--- config.mk ---
export PLATFORM = ihp-sg13g2
export DESIGN_NAME = serial_pattern_tx
export DESIGN_NICKNAME = d
export VERILOG_FILES = /design/src/rtl/serial_pattern_tx.sv
export SDC_FILE = /design/constraint.sdc
export NUM_CORES = 1
export LEC_CHECK = 0
export BUFFER_PORTS_ARGS = -buffer_cell sg13g2_buf_2
export CAP_MARGIN = 20
export CORE_ASPECT_RATIO = 1.2
export CORE_MARGIN = 30
export CORE_UTILIZATION = 56
export CTS_CLUSTER_SIZE = 4
export DETAILED_ROUTE_END_ITERATION = 8
export PLACE_DENSITY = 0.84
export REMOVE_ABC_BUFFERS = 1
export SKIP_CTS_REPAIR_TIMING = 1
export SLEW_MARGIN = 20
export SYNTH_ARGS = -nofsm -noshare
export SYNTH_HDL_FRONTEND = slang
export SYNTH_SLANG_ARGS = --single-unit
--- constraint.sdc ---
create_clock -name CLK -period 1.6 [get_ports CLK]
set_clock_uncertainty 0.2 [all_clocks]
set_input_delay 0.32 -clock CLK [delete_from_list [all_inputs] [get_ports CLK]]
set_output_delay 0.32 -clock CLK [all_outputs]
set_load 0.01 [all_outputs]
--- src/rtl/serial_pattern_tx.sv ---
// Serial pattern transmitter: shifts a latched pattern out MSB-first, repeating it
// rep+1 times with a fixed idle gap between sends, under a start/busy/done handshake.
module serial_pattern_tx #(
    parameter int unsigned WIDTH = 8,
    parameter int unsigned GAP   = 2,
    parameter int unsigned CNT_W = 4
) (
    input  logic                       CLK,
    input  logic                       RESET_N,
    input  logic                       start,
    input  logic [WIDTH-1:0]           pattern,
    input  logic [$clog2(WIDTH+1)-1:0] len,
    input  logic [CNT_W-1:0]           rep,
    input  logic                       abort,
    output logic                       x,
    output logic                       valid,
    output logic                       busy,
    output logic                       done,
    output logic [1:0]                 S
);

    localparam int unsigned LW       = $clog2(WIDTH + 1);
    localparam int unsigned BW       = (WIDTH > 1) ? $clog2(WIDTH) : 1;
    localparam int unsigned GW       = (GAP > 1) ? $clog2(GAP) : 1;
    localparam int unsigned GAP_LOAD = (GAP > 0) ? GAP - 1 : 0;

    typedef enum logic [1:0] {
        StIdle  = 2'd0,
        StShift = 2'd1,
        StGap   = 2'd2,
        StDone  = 2'd3
    } state_t;

    state_t             state;
    logic [WIDTH-1:0]   pat_q;
    logic [BW-1:0]      last_q;
    logic [BW-1:0]      bitcnt;
    logic [CNT_W-1:0]   repcnt;
    logic [GW-1:0]      gapcnt;
    logic [BW-1:0]      len_m1;

    assign S = state;

    // Out-of-range or zero length selects the full pattern width.
    always_comb begin
        if (len == '0 || len > LW'(WIDTH)) begin
            len_m1 = BW'(WIDTH - 1);
        end else begin
            len_m1 = BW'(len - LW'(1));
        end
    end

    always_ff @(posedge CLK or negedge RESET_N) begin
        if (!RESET_N) begin
            state  <= StIdle;
            pat_q  <= '0;
            last_q <= '0;
            bitcnt <= '0;
            repcnt <= '0;
            gapcnt <= '0;
            x      <= 1'b0;
            valid  <= 1'b0;
            busy   <= 1'b0;
            done   <= 1'b0;
        end else if (abort && state != StIdle) begin
            state <= StIdle;
            x     <= 1'b0;
            valid <= 1'b0;
            busy  <= 1'b0;
            done  <= 1'b0;
        end else begin
            unique case (state)
                StIdle: begin
                    x     <= 1'b0;
                    valid <= 1'b0;
                    busy  <= 1'b0;
                    done  <= 1'b0;
                    if (start) begin
                        pat_q  <= pattern;
                        last_q <= len_m1;
                        bitcnt <= len_m1;
                        repcnt <= rep;
                        state  <= StShift;
                        x      <= pattern[len_m1];
                        valid  <= 1'b1;
                        busy   <= 1'b1;
                    end
                end
                StShift: begin
                    if (bitcnt == '0) begin
                        if (repcnt == '0) begin
                            state <= StDone;
                            x     <= 1'b0;
                            valid <= 1'b0;
                            busy  <= 1'b0;
                            done  <= 1'b1;
                        end else begin
                            repcnt <= repcnt - CNT_W'(1);
                            bitcnt <= last_q;
                            if (GAP == 0) begin
                                x     <= pat_q[last_q];
                                valid <= 1'b1;
                            end else begin
                                state  <= StGap;
                                gapcnt <= GW'(GAP_LOAD);
                                x      <= 1'b0;
                                valid  <= 1'b0;
                            end
                        end
                    end else begin
                        bitcnt <= bitcnt - BW'(1);
                        x      <= pat_q[bitcnt - BW'(1)];
                    end
                end
                StGap: begin
                    if (gapcnt == '0) begin
                        state <= StShift;
                        x     <= pat_q[bitcnt];
                        valid <= 1'b1;
                    end else begin
                        gapcnt <= gapcnt - GW'(1);
                    end
                end
                StDone: begin
                    state <= StIdle;
                    done  <= 1'b0;
                end
                default: state <= StIdle;
            endcase
        end
    end

endmodule

# ---- Yosys cells after proc, flatten, opt, wreduce, memory -nomap -nowiden
# Cells that the tools add are included.
# W data, S select, Z words.
dict set report word_totals {
  reg_bits 25
  n_memories 0
  ramBits 0
  in_bits 20
  out_inout_bits 6
  latchBits 0
  romBits 0
}
dict set report classes {
  n_shift 0
  eq_ne 11
  n_mux 43
  n_lt_le_gt_ge 4
  div 0
  n_bitwise 1
  add_sub_neg 4
  n_mul 0
  n_reduce_logical 22
}
# op n
set ops {}
lappend ops {{$mux W1} 21}
lappend ops {{$ne A3 B3 Y1 const B} 5}
lappend ops {{$reduce_and A3 Y1} 5}
lappend ops {{$lt A3 B4 Y1 const B} 3}
lappend ops {{$mux W3} 4}
lappend ops {{$mux W4} 3}
lappend ops {{$bmux W1 S3} 3}
lappend ops {{$logic_not A4 Y1} 2}
lappend ops {{$mux W2} 4}
lappend ops {{$pmux W2 S4} 1}
lappend ops {{$pmux W4 S2} 1}
lappend ops {{$reduce_and A4 Y1} 2}
lappend ops {{$ne A2 B2 Y1 const B} 3}
lappend ops {{$pmux W1 S2} 3}
lappend ops {{$pmux W1 S3} 2}
lappend ops {{$pmux W3 S2} 1}
lappend ops {{$reduce_bool A2 Y1} 3}
lappend ops {{$reduce_bool A3 Y1} 2}
lappend ops {{$sub A3 B1 Y3 const B} 2}
lappend ops {{$reduce_and A5 Y1} 1}
lappend ops {{$eq A2 B2 Y1 const B} 2}
lappend ops {{$gt A4 B4 Y1 const B} 1}
lappend ops {{$reduce_bool A4 Y1} 1}
lappend ops {{$sub A4 B1 Y4 const B} 1}
lappend ops {{other kinds (9)} 9}

# ---- Logic depth before layout (Yosys ltp)
# Gate-level depths: netlist (run 1).
dict set report logic_depth {
  ltp_word 8
  mapped_depth 6
  ltp_nobuf 5
}

# ---- Worst setup path before layout (run 1)
# OpenSTA, ideal clock, no wires.
dict set report synth_timing {
  path_type {input to register}
  start {in start}
  end {reg repcnt[0]}
  cell_stages 5
  setup_ns 0.119
  arrival_ns 0.888
  required_time_ns 1.281
  path_slack_ns 0.393
  n_path_buf 0
  cell_sequence {nor2b_2 -> a22oi_1 -> a21oi_2 -> mux2_1 -> nand2_2}
}
dict set report synth_via {
  elab_chain_len 2
}
# element line_no
set synth_lines {}
lappend synth_lines {{from (decl)} 10} ;# input logic start,
lappend synth_lines {{$ne A2 B2 Y1 (no line)} n/a}
lappend synth_lines {{$reduce_and A5 Y1 (no line)} n/a}
lappend synth_lines {{to (signal assigned)} 82} ;# repcnt <= rep;
lappend synth_lines {{to (signal assigned)} 98} ;# repcnt <= repcnt - CNT_W'(1);
lappend synth_lines {{to (decl)} 38} ;# logic [CNT_W-1:0] repcnt;
# Every way passes these cells.
# A chain may end at the register's enable or synchronous reset.

# ---- Final worst setup path (run 1)
dict set report layout_timing {
  start {reg bitcnt[1]}
  end {reg repcnt[0]}
}
dict set report layout_via {
  elab_chain_len 3
}
# element line_no
set layout_lines {}
lappend layout_lines {{from (decl)} 37} ;# logic [BW-1:0] bitcnt;
lappend layout_lines {{from (signal assigned)} 81} ;# bitcnt <= len_m1;
lappend layout_lines {{from (signal assigned)} 99} ;# bitcnt <= last_q;
lappend layout_lines {{from (signal assigned)} 111} ;# bitcnt <= bitcnt - BW'(1);
lappend layout_lines {{$logic_not A3 Y1} 90} ;# if (bitcnt == '0) begin
lappend layout_lines {{$ne A2 B2 Y1 (no line)} n/a}
lappend layout_lines {{$reduce_and A5 Y1 (no line)} n/a}
# Every way passes these cells.

==> results.md, run 1 <==
* Register bit total from synthesis at 25
* Vias/cell at 6.52
* Final hold vios at 0
* H-tree Lvls at 2
* Worst Path Max Fanout at 8
* Residual DRC at 0
* XOR/XNOR Fraction of Synth Area at 0.0151
* Max Cap Viol at 0
* DP HPWL at 4.46 mm
* Finished Core Util at 0.634
* Clock Power Share at 0.098
* Sequential fraction of design power at 0.529
* FF-to-FF setup slack at 260 ps
* Grt total ovfl at 0
* Syn-to-layout area delta at 7.68%
* Synthesis Warnings at 1
* Final Setup Violations at 0
* Tightest Pin Transition at 243 ps
* Critical path type: register to register
* Die W at 126 um
* DP Worst Slack at 219 ps
* Simple-gate area share of the yosys netlist at 0.218
* Number of clock sinks at 25
* R2R cell count at 5
* Pint at 1.83 mW
* Synth area leader: dfrbpq_1
* Vias at 1,344
* Required @ worst endpoint at 1480 ps
* I/O Buffers at 25
* Final Wtd Congestion at 0.516
* RR Startpoint: bitcnt[1]$_DFFE_PN0P_
* Status: complete, no violations
* Die Span Y at 139 um
* Most instantiated cells after synthesis: 25 x dfrbpq_1, 20 x o21ai_1, 17 x mux2_1
* Crit start category: register
* Clk buf depth at 2
* I/O pin cnt at 26
* Drt first pass iters at 4
* CP Data Arrival Time at 1220 ps
* Max Clk Rate at 748 MHz
* Compound-Gate Fraction of Synth Area at 0.132
* Setup TNS at 0 ps
* Hold Path Stages at 3
* Routed Antenna Nets at 0
* Pin count of the biggest net entering global routing at 9
* Slew HR at 0.903
* Tmin final at 1340 ps
* GR Util All Layers at 0.0451
* Post-synthesis sequential area ratio at 0.425
* Final slew viol count at 0
* Largest family of logic cells by synthesized area: simple AND/OR/NAND/NOR gates
* Synth top area cells: dfrbpq_1 42%, mux2_1 11%, o21ai_1 6.3%
* Ys flop type: dfrbpq_1
* Layout cell share with drive strength beyond 1 at 0.194
* Nets at 225
* Wirelength per Cell at 26.5 um
* Worst Setup Slack, final at 263 ps
* Min-Delay Endpoint: pat_q[3]$_DFFE_PN0P_
* ANT cells at 0
* Tap cell count at 0
* CTS root buf: buf_4
* Most frequent cell after synthesis: dfrbpq_1
* VDD IR max at 8830 uV
* RSZ-0062 raised after global routing: no
* Core footprint at 0.00490 mm^2
* Clock latency on the worst-skew pair at 200 ps
* DIE AREA at 0.0174 mm^2
* RR Endpoint: repcnt[0]$_DFFE_PN0P_
* Effective utilization at floorplan at 0.589
* Crit end category: register
* Initial antenna violation count at 0
* Lkg Pwr at 125 nW
* HP Class: input port to register
* Cell area after synthesis at 0.00288 mm^2
* Combinational share of power at 0.373
* CTS tree: built
* First DRT Iteration DRCs at 87
* Synth top area share at 0.425
* Avg Cell Area, Syn at 17.3 um^2
* Hold Path Origin: pattern[3]
* DRT Wirelength at 5.47 mm
* Switch share at 0.292
* Multiplexer share of the synthesized area at 0.127
* P per Cell Area at 834 mW/mm^2
* Post-synth cell types at 34
* Placement row count at 20
* Psw at 756 uW
* First-pass GRT wire length at 8.82 mm
* Fin crit share at 0.836
* Gate count after technology mapping at 167
* Clock transition at path regs at 50 ps
* Tot Pwr at 2.59 mW
* Vias in the first global route at 1,379
* Pins over their fanout limit at 0
* CTS Buf Count at 5
-- through the flow --
stage / instance area (um^2) / hold slack, ps / cells
floorplan: 2690 / 63.7 / 160
global placement: 3020 / 78.8 / 198
detailed placement: 3020 / 83.2 / 198
CTS: 3100 / 79.4 / 206
global route: 3100 / 73.5 / 206
finish: 3100 / 88.5 / 206
-- worst max-delay path by stage --
stage | startpoint | end | slack, ps | cells past startpoint
final | bitcnt[1]$_DFFE_PN0P_ | repcnt[0]$_DFFE_PN0P_ | 260 | 5
after global routing | S[0]$_DFFE_PN0P_ | x$_DFFE_PN0P_ | 140 | 6
after CTS | S[0]$_DFFE_PN0P_ | x$_DFFE_PN0P_ | 250 | 6
after detailed placement | start | pat_q[5]$_DFFE_PN0P_ | 220 | 5
after global placement | start | pat_q[4]$_DFFE_PN0P_ | 260 | 5
after floorplan | S[0]$_DFFE_PN0P_ | repcnt[0]$_DFFE_PN0P_ | 290 | 5
-- power by group through the flow --
stage                     clock, mW  sequential, mW  combinational [mW]
final                         0.254            1.37               0.967
after global routing          0.290            1.39                1.07
after CTS                     0.263            1.37               0.964
after detailed placement          0            1.38               0.956
after global placement            0            1.37               0.914
after floorplan                   0            1.38               0.654
-- critical path, cell delays in order, from the launching register on --
cell and delay [ps]:
dfrbpq_1 260, nor3_2 250, nand2b_2 130, a21oi_2 160
mux2_1 200, nand2_2 30
-- cells by family after synthesis --
group / after synthesis
AO/OA/AOI/OAI: 38
XOR/XNOR: 3
buffers and inverters: 16
flip-flops: 25
multiplexers: 19
AND/OR/NAND/NOR: 66
-- area by class of cell --
class	instances	area, um^2
inverter	9	49.0
multi-input combinational	126	1420
fill	274	1790
clock inverter	3	16.3
timing repair buffer	38	323
clock buffer	5	72.6
sequential	25	1220
-- sequential cells by signal, summed over array words and instances, names as in the netlist --
signal and flops:
pat_q 8, repcnt 4, bitcnt 3, last_q 3
S 2, busy 1, done 1, gapcnt 1
valid 1, x 1
-- placed cells by master, fill, tap and decap left out, types with 5 or more instances in the layout --
master,n
nor2b_1,6
buf_2,26
a21oi_1,6
nand2_1,11
inv_1,12
buf_1,12
mux2_1,17
nand2b_1,8
o21ai_1,20
a22oi_1,7
buf_4,5
dfrbpq_1,25
nor2_1,10
nand3_1,7
-- per-layer routing --
metal	routed length, um	vias to the layer above	global-route usage	share of wire
Metal1	-	691	-	-
Metal2	2930	610	0.117	0.54
Metal3	2360	43	0.0686	0.43
Metal4	180	0	0	0.033
Metal5	0	-	0	0
No activity file was read; power rests on OpenSTA's default activity.
==> run 2, diff against run 1 <==
==> constraint.sdc (replaced) <==
create_clock -name CLK -period 1.25 [get_ports CLK]
set_clock_uncertainty 0.2 [all_clocks]
set_input_delay 0.25 -clock CLK [delete_from_list [all_inputs] [get_ports CLK]]
set_output_delay 0.25 -clock CLK [all_outputs]
set_load 0.01 [all_outputs]
==> run 2 against run 1 <==
Net effect:
- final cell count up 6.3%
- flip-flop and latch count unchanged
- die area stayed put
- fmax is 8.4% higher
- core utilization grew 2.4 points
- setup slack lost 250 ps
- combinational power rose by 32%
- largest cell class unchanged
- highest routed layer is now Metal5
==> results.md, run 2 (same netlist as run 1, synthesis figures left out) <==
* VDD IR max at 11,000 uV (+24%)
* Max Cap Viol at 0 (unchanged)
* DP Worst Slack at -17.6 ps (-236 ps)
* Max reg flops at 8 (unchanged)
* Initial antenna violation count at 0 (unchanged)
* P per Cell Area at 1060 mW/mm^2 (+27%)
* HP Class: input port to register
* H-tree Lvls at 2 (unchanged)
* CP Data Arrival Time at 1130 ps (-90 ps)
* Clock latency on the worst-skew pair at 200 ps (about the same)
* CTS tree: built
* DRT Wirelength at 5.80 mm (+6.0%)
* Hold_ws at 22.8 ps (-65.7 ps)
* Commonest cells after routing, fill and taps aside: 29 x buf_2, 21 x dfrbpq_1, 21 x buf_1
* Tightest Pin Transition at 247 ps (+4.59 ps)
* Drt first pass iters at 4 (unchanged)
* Final instance area at 0.00322 mm^2 (+3.7%)
* Critical path type: register to register
* First DRT Iteration DRCs at 87 (unchanged)
* Required @ worst endpoint at 1140 ps (-340 ps)
* Crit path buffers/inverters at 1 (+1)
* Max Clk Rate at 810 MHz (+8.4%)
* Lkg Pwr at 121 nW (-3.3%)
* Layout Cells excl Fill at 219 (+6.3%)
* DP HPWL at 4.70 mm (+5.5%)
* Register bank with the most flops: pat_q
* I/O pin cnt at 26 (unchanged)
* Number of clock sinks at 25 (unchanged)
* Wirelength per Cell at 26.5 um (-0.29%)
* Vias/cell at 6.43 (-1.5%)
* Worst Path Max Fanout at 7 (-1)
* GR Util All Layers at 0.0452 (+0.000115)
* Placement row count at 20 (unchanged)
* Tot Pwr at 3.40 mW (+31%)
* Pin count of the biggest net entering global routing at 9 (unchanged)
* Die W at 126 um (unchanged)
* First-pass GRT wire length at 8.86 mm (+0.41%)
* Largest regs: pat_q x8, repcnt x4
* DIE AREA at 0.0174 mm^2 (unchanged)
* Clock transition at path regs at 50 ps (about the same)
* Clk buf depth at 2 (unchanged)
* Critical-path top delay cell: dfrbpq_2
* Tap cell count at 0 (unchanged)
* Die Span Y at 139 um (unchanged)
* Final Setup Violations at 0 (unchanged)
* Crit path max-delay family: simple AND/OR/NAND/NOR gates
* Worst Setup Slack, final at 16.2 ps (-247 ps)
* Critical Path Max Stage Delay at 230 ps (-30 ps)
* Crit start category: register
* Slew HR at 0.901 (-0.00183)
* Residual DRC at 0 (unchanged)
* Grt total ovfl at 0 (unchanged)
* Status: complete, no violations
* Nets at 238 (+5.8%)
* Vias at 1,408 (+4.8%)
* Crit end category: register
* Crit path cell chain: nor2b_2 > buf_1 > mux2_1 > and2_1 > a21o_1
* ANT cells at 0 (unchanged)
* Vias in the first global route at 1,374 (-0.36%)
* CTS Buf Count at 5 (unchanged)
* Final slew viol count at 0 (unchanged)
* Final hold vios at 0 (unchanged)
* Pins over their fanout limit at 0 (unchanged)
* Syn-to-layout area delta at 11.7%
* Placed Cells at 209 (+5.6%)
* Placed inst area at 0.00310 mm^2 (+2.7%)
* Core footprint at 0.00490 mm^2 (unchanged)
* CTS root buf: buf_4
* Commonest non-fill, non-tap cell in the layout: buf_2
* Final Wtd Congestion at 0.514 (-0.35%)
* Layout cell share with drive strength beyond 1 at 0.215 (+0.0204)
* I/O Buffers at 25 (unchanged)
* Fin crit share at 0.987 (+0.151)
* RSZ-0062 raised after global routing: yes
* Tmin final at 1230 ps (-103 ps)
* Routed Antenna Nets at 0 (unchanged)
* Effective utilization at floorplan at 0.589 (unchanged)
[run 2: final timing paths]
path                                               to  cells past startpoint                  start  slack (ps)
worst min register to register  last_q[1]$_DFFE_PN0P_                      2  last_q[1]$_DFFE_PN0P_         100
worst min-delay path            repcnt[3]$_DFFE_PN0P_                      3                 rep[3]          20
worst max-delay path            repcnt[1]$_DFFE_PN0P_                      5       S[0]$_DFFE_PN0P_          20
worst max register to register  repcnt[1]$_DFFE_PN0P_                      5       S[0]$_DFFE_PN0P_          20
min in group asynchronous       repcnt[2]$_DFFE_PN0P_                      1                RESET_N          80
max in group asynchronous           valid$_DFFE_PN0P_                      2                RESET_N         440
[run 2: stage by stage]
| stage | util | TNS, ps |
|---|---|---|
| 2_1_floorplan | - | -184 |
| 3_3_place_gp | 0.632 | 0 |
| 3_5_place_dp | 0.632 | -28.0 |
| 4_1_cts | 0.650 | -130 |
| 5_1_grt | 0.657 | -20.0 |
| 6_report | 0.657 | 0 |
[run 2: final cells by class]
| cell class | count | area [um^2] |
|---|---|---|
| Clock inverter | 3 | 16.3 |
| Multi-Input combinational cell | 126 | 1420 |
| Inverter | 9 | 49.0 |
| Timing Repair Buffer | 51 | 432 |
| Fill cell | 266 | 1680 |
| Sequential cell | 25 | 1230 |
| Clock buffer | 5 | 72.6 |
[run 2: report_power, final]
part | internal, mW | total, mW | switching, mW
sequential | 1.58 | 1.79 | 0.208
combinational | 0.660 | 1.28 | 0.615
clock | 0.155 | 0.337 | 0.182
[run 2: tightest hold or removal path, delay by kind of cell]
kind / cells / cell delay [ps]
AOI/OAI and AO/OA: 1 / 40
buffers and inverters: 1 / 60
and+or+nand+nor: 1 / 40
[run 2: metal layers]
layer | up-vias | global-route usage | wire [um]
Metal1 | 718 | - | -
Metal5 | - | 0 | 2
Metal2 | 624 | 0.118 | 3000
Metal3 | 64 | 0.0682 | 2390
Metal4 | 2 | 0 | 401
==> run 3, diff against run 2 <==
--- a/config.mk
+++ b/config.mk
@@ -12,7 +12,7 @@
 export CORE_UTILIZATION = 56
 export CTS_CLUSTER_SIZE = 4
 export DETAILED_ROUTE_END_ITERATION = 8
-export PLACE_DENSITY = 0.84
+export PLACE_DENSITY = 0.82
 export REMOVE_ABC_BUFFERS = 1
 export SKIP_CTS_REPAIR_TIMING = 1
 export SLEW_MARGIN = 20
==> run 3 against run 2 <==
Net effect:
- clock-buffer cell count did not move
- cell area rose by 3.0%
- total power rose by 3.6%
- register-to-register slack barely moved
- die area did not move
- routed wire length rose by 5.6%
- clock power barely moved
- global-route usage rose by 0.24 points
- sequential power barely moved
- sequential share of layout area fell by 1.1 points
- critical path type unchanged
==> results.md, run 3 (same netlist as run 1, synthesis figures left out) <==
* Crit end category: register
* Crit start category: register
* Fillers at 270 (+1.5%)
* Worst Path Max Fanout at 7 (unchanged)
* Syn-to-layout area delta at 15.0%
* Pins over their fanout limit at 0 (unchanged)
* H-tree Lvls at 2 (unchanged)
* Final slew viol count at 0 (unchanged)
* Placed inst area at 0.00313 mm^2 (+0.94%)
* Required @ worst endpoint at 1130 ps (about the same)
* Drt first pass iters at 4 (unchanged)
* DP HPWL at 4.85 mm (+3.2%)
* Setup TNS at 0 ps (unchanged)
* CTS root buf: buf_4
* VDD IR max at 10,800 uV (-2.0%)
* Tot Pwr at 3.52 mW (+3.6%)
* First DRT Iteration DRCs at 112 (+29%)
* Number of clock sinks at 25 (unchanged)
* CTS tree: built
* ANT cells at 0 (unchanged)
* Core footprint at 0.00490 mm^2 (unchanged)
* Tap cell count at 0 (unchanged)
* Die W at 126 um (unchanged)
* Max Clk Rate at 812 MHz (+0.14%)
* Layout cell share with drive strength beyond 1 at 0.229 (+0.0145)
* Critical path type: register to register
* Switch share at 0.296 (+0.000919)
* CTS Buf Count at 5 (unchanged)
* Commonest cells after routing, fill and taps aside: 30 x buf_2, 25 x buf_1, 21 x dfrbpq_1
* Largest regs: pat_q x8, repcnt x4
* DP Worst Slack at -50.4 ps (-32.8 ps)
* Lkg Pwr at 113 nW (-6.7%)
* Vias in the first global route at 1,400 (+1.9%)
* Tmin final at 1230 ps (-1.78 ps)
* Worst Setup Slack, final at 18.0 ps (+1.78 ps)
* Final Wtd Congestion at 0.507 (-1.5%)
* Final hold vios at 0 (unchanged)
* Clock Power Share at 0.095 (-0.004)
* GR Util All Layers at 0.0477 (+0.00242)
* Sequential fraction of design power at 0.507 (-0.019)
* Combinational share of power at 0.398 (+0.023)
* HP Class: input port to register
* First-pass GRT wire length at 9.35 mm (+5.5%)
* Status: complete, no violations
* Slew HR at 0.917 (+0.0161)
* CP Data Arrival Time at 1120 ps (about the same)
* P per Cell Area at 1060 mW/mm^2 (+0.58%)
* Tightest Pin Transition at 207 ps (-40.4 ps)
* Final Setup Violations at 0 (unchanged)
* Die Span Y at 139 um (unchanged)
* DIE AREA at 0.0174 mm^2 (unchanged)
* Vias/cell at 6.44 (+0.24%)
* Clock latency on the worst-skew pair at 200 ps (about the same)
* Clk buf depth at 2 (unchanged)
* Routed Antenna Nets at 0 (unchanged)
* Effective utilization at floorplan at 0.589 (unchanged)
* Clock transition at path regs at 50 ps (about the same)
* Max Cap Viol at 0 (unchanged)
* Register bank with the most flops: pat_q
* Commonest non-fill, non-tap cell in the layout: buf_2
* DRT Wirelength at 6.12 mm (+5.6%)
* Placement row count at 20 (unchanged)
* Max reg flops at 8 (unchanged)
* Grt total ovfl at 0 (unchanged)
* Vias at 1,463 (+3.9%)
* Final instance area at 0.00332 mm^2 (+3.0%)
* Initial antenna violation count at 0 (unchanged)
* Residual DRC at 0 (unchanged)
* Nets at 246 (+3.4%)
* I/O Buffers at 25 (unchanged)
* RSZ-0062 raised after global routing: yes
* Pint at 2.48 mW (+3.5%)
* Fin crit share at 0.986 (-0.00143)
* I/O pin cnt at 26 (unchanged)
* Pin count of the biggest net entering global routing at 9 (unchanged)
* Wirelength per Cell at 27.0 um (+1.9%)
* Psw at 1.04 mW (+3.9%)
[run 3: per-layer routing]
| metal | GRT usage | routed length, um | vias to the layer above | share of wire |
|---|---|---|---|---|
| Metal1 | - | - | 732 | - |
| Metal2 | 0.124 | 3210 | 662 | 0.52 |
| Metal3 | 0.0725 | 2540 | 69 | 0.41 |
| Metal4 | 0 | 372 | 0 | 0.061 |
| Metal5 | 0 | 0 | - | 0 |
[run 3: area by class of cell]
cell class                 count  area [um^2]  share of cell area
clock buffer                   5         72.6              0.0219
clock inverter                 3         16.3             0.00492
inverter                       9         49.0              0.0148
multi-input combinational    126         1420               0.429
sequential                    25         1230               0.371
timing repair buffer          59          523               0.158
[run 3: final timing paths]
path                                            start               endpoint  slack, ps  depth (start not counted)
worst max register to register  bitcnt[1]$_DFFE_PN0P_          x$_DFFE_PN0P_         20                          5
min in group asynchronous                     RESET_N       busy$_DFFE_PN0P_         90                          1
worst min register to register  last_q[1]$_DFFE_PN0P_  last_q[1]$_DFFE_PN0P_         90                          2
worst min-delay path                       pattern[3]   pat_q[3]$_DFFE_PN0P_         30                          3
max in group asynchronous                     RESET_N  last_q[1]$_DFFE_PN0P_        480                          2
worst max-delay path            bitcnt[1]$_DFFE_PN0P_          x$_DFFE_PN0P_         20                          5
[run 3: power groups by stage]
stage,logic (mW),clock network (mW),registers (mW)
after global placement,1.23,0,1.77
final,1.40,0.334,1.79
after CTS,1.30,0.336,1.78
after floorplan,0.837,0,1.77
after global routing,1.52,0.369,1.82
after detailed placement,1.29,0,1.79
[run 3: through the flow]
step | utilization | instances | hold slack [ps]
finish | 0.677 | 227 | 27.5
global route | 0.677 | 227 | 15.6
CTS | 0.656 | 219 | -0.186
detailed placement | 0.638 | 211 | 79.4
global placement | 0.638 | 211 | 76.0
floorplan | - | 160 | 63.7
[run 3: critical path, cell delays in order (launching register included)]
cell and delay (ps):
dfrbpq_2 240, mux2_1 190, a221oi_1 170, nand3b_1 120
and4_1 160, a21oi_2 50
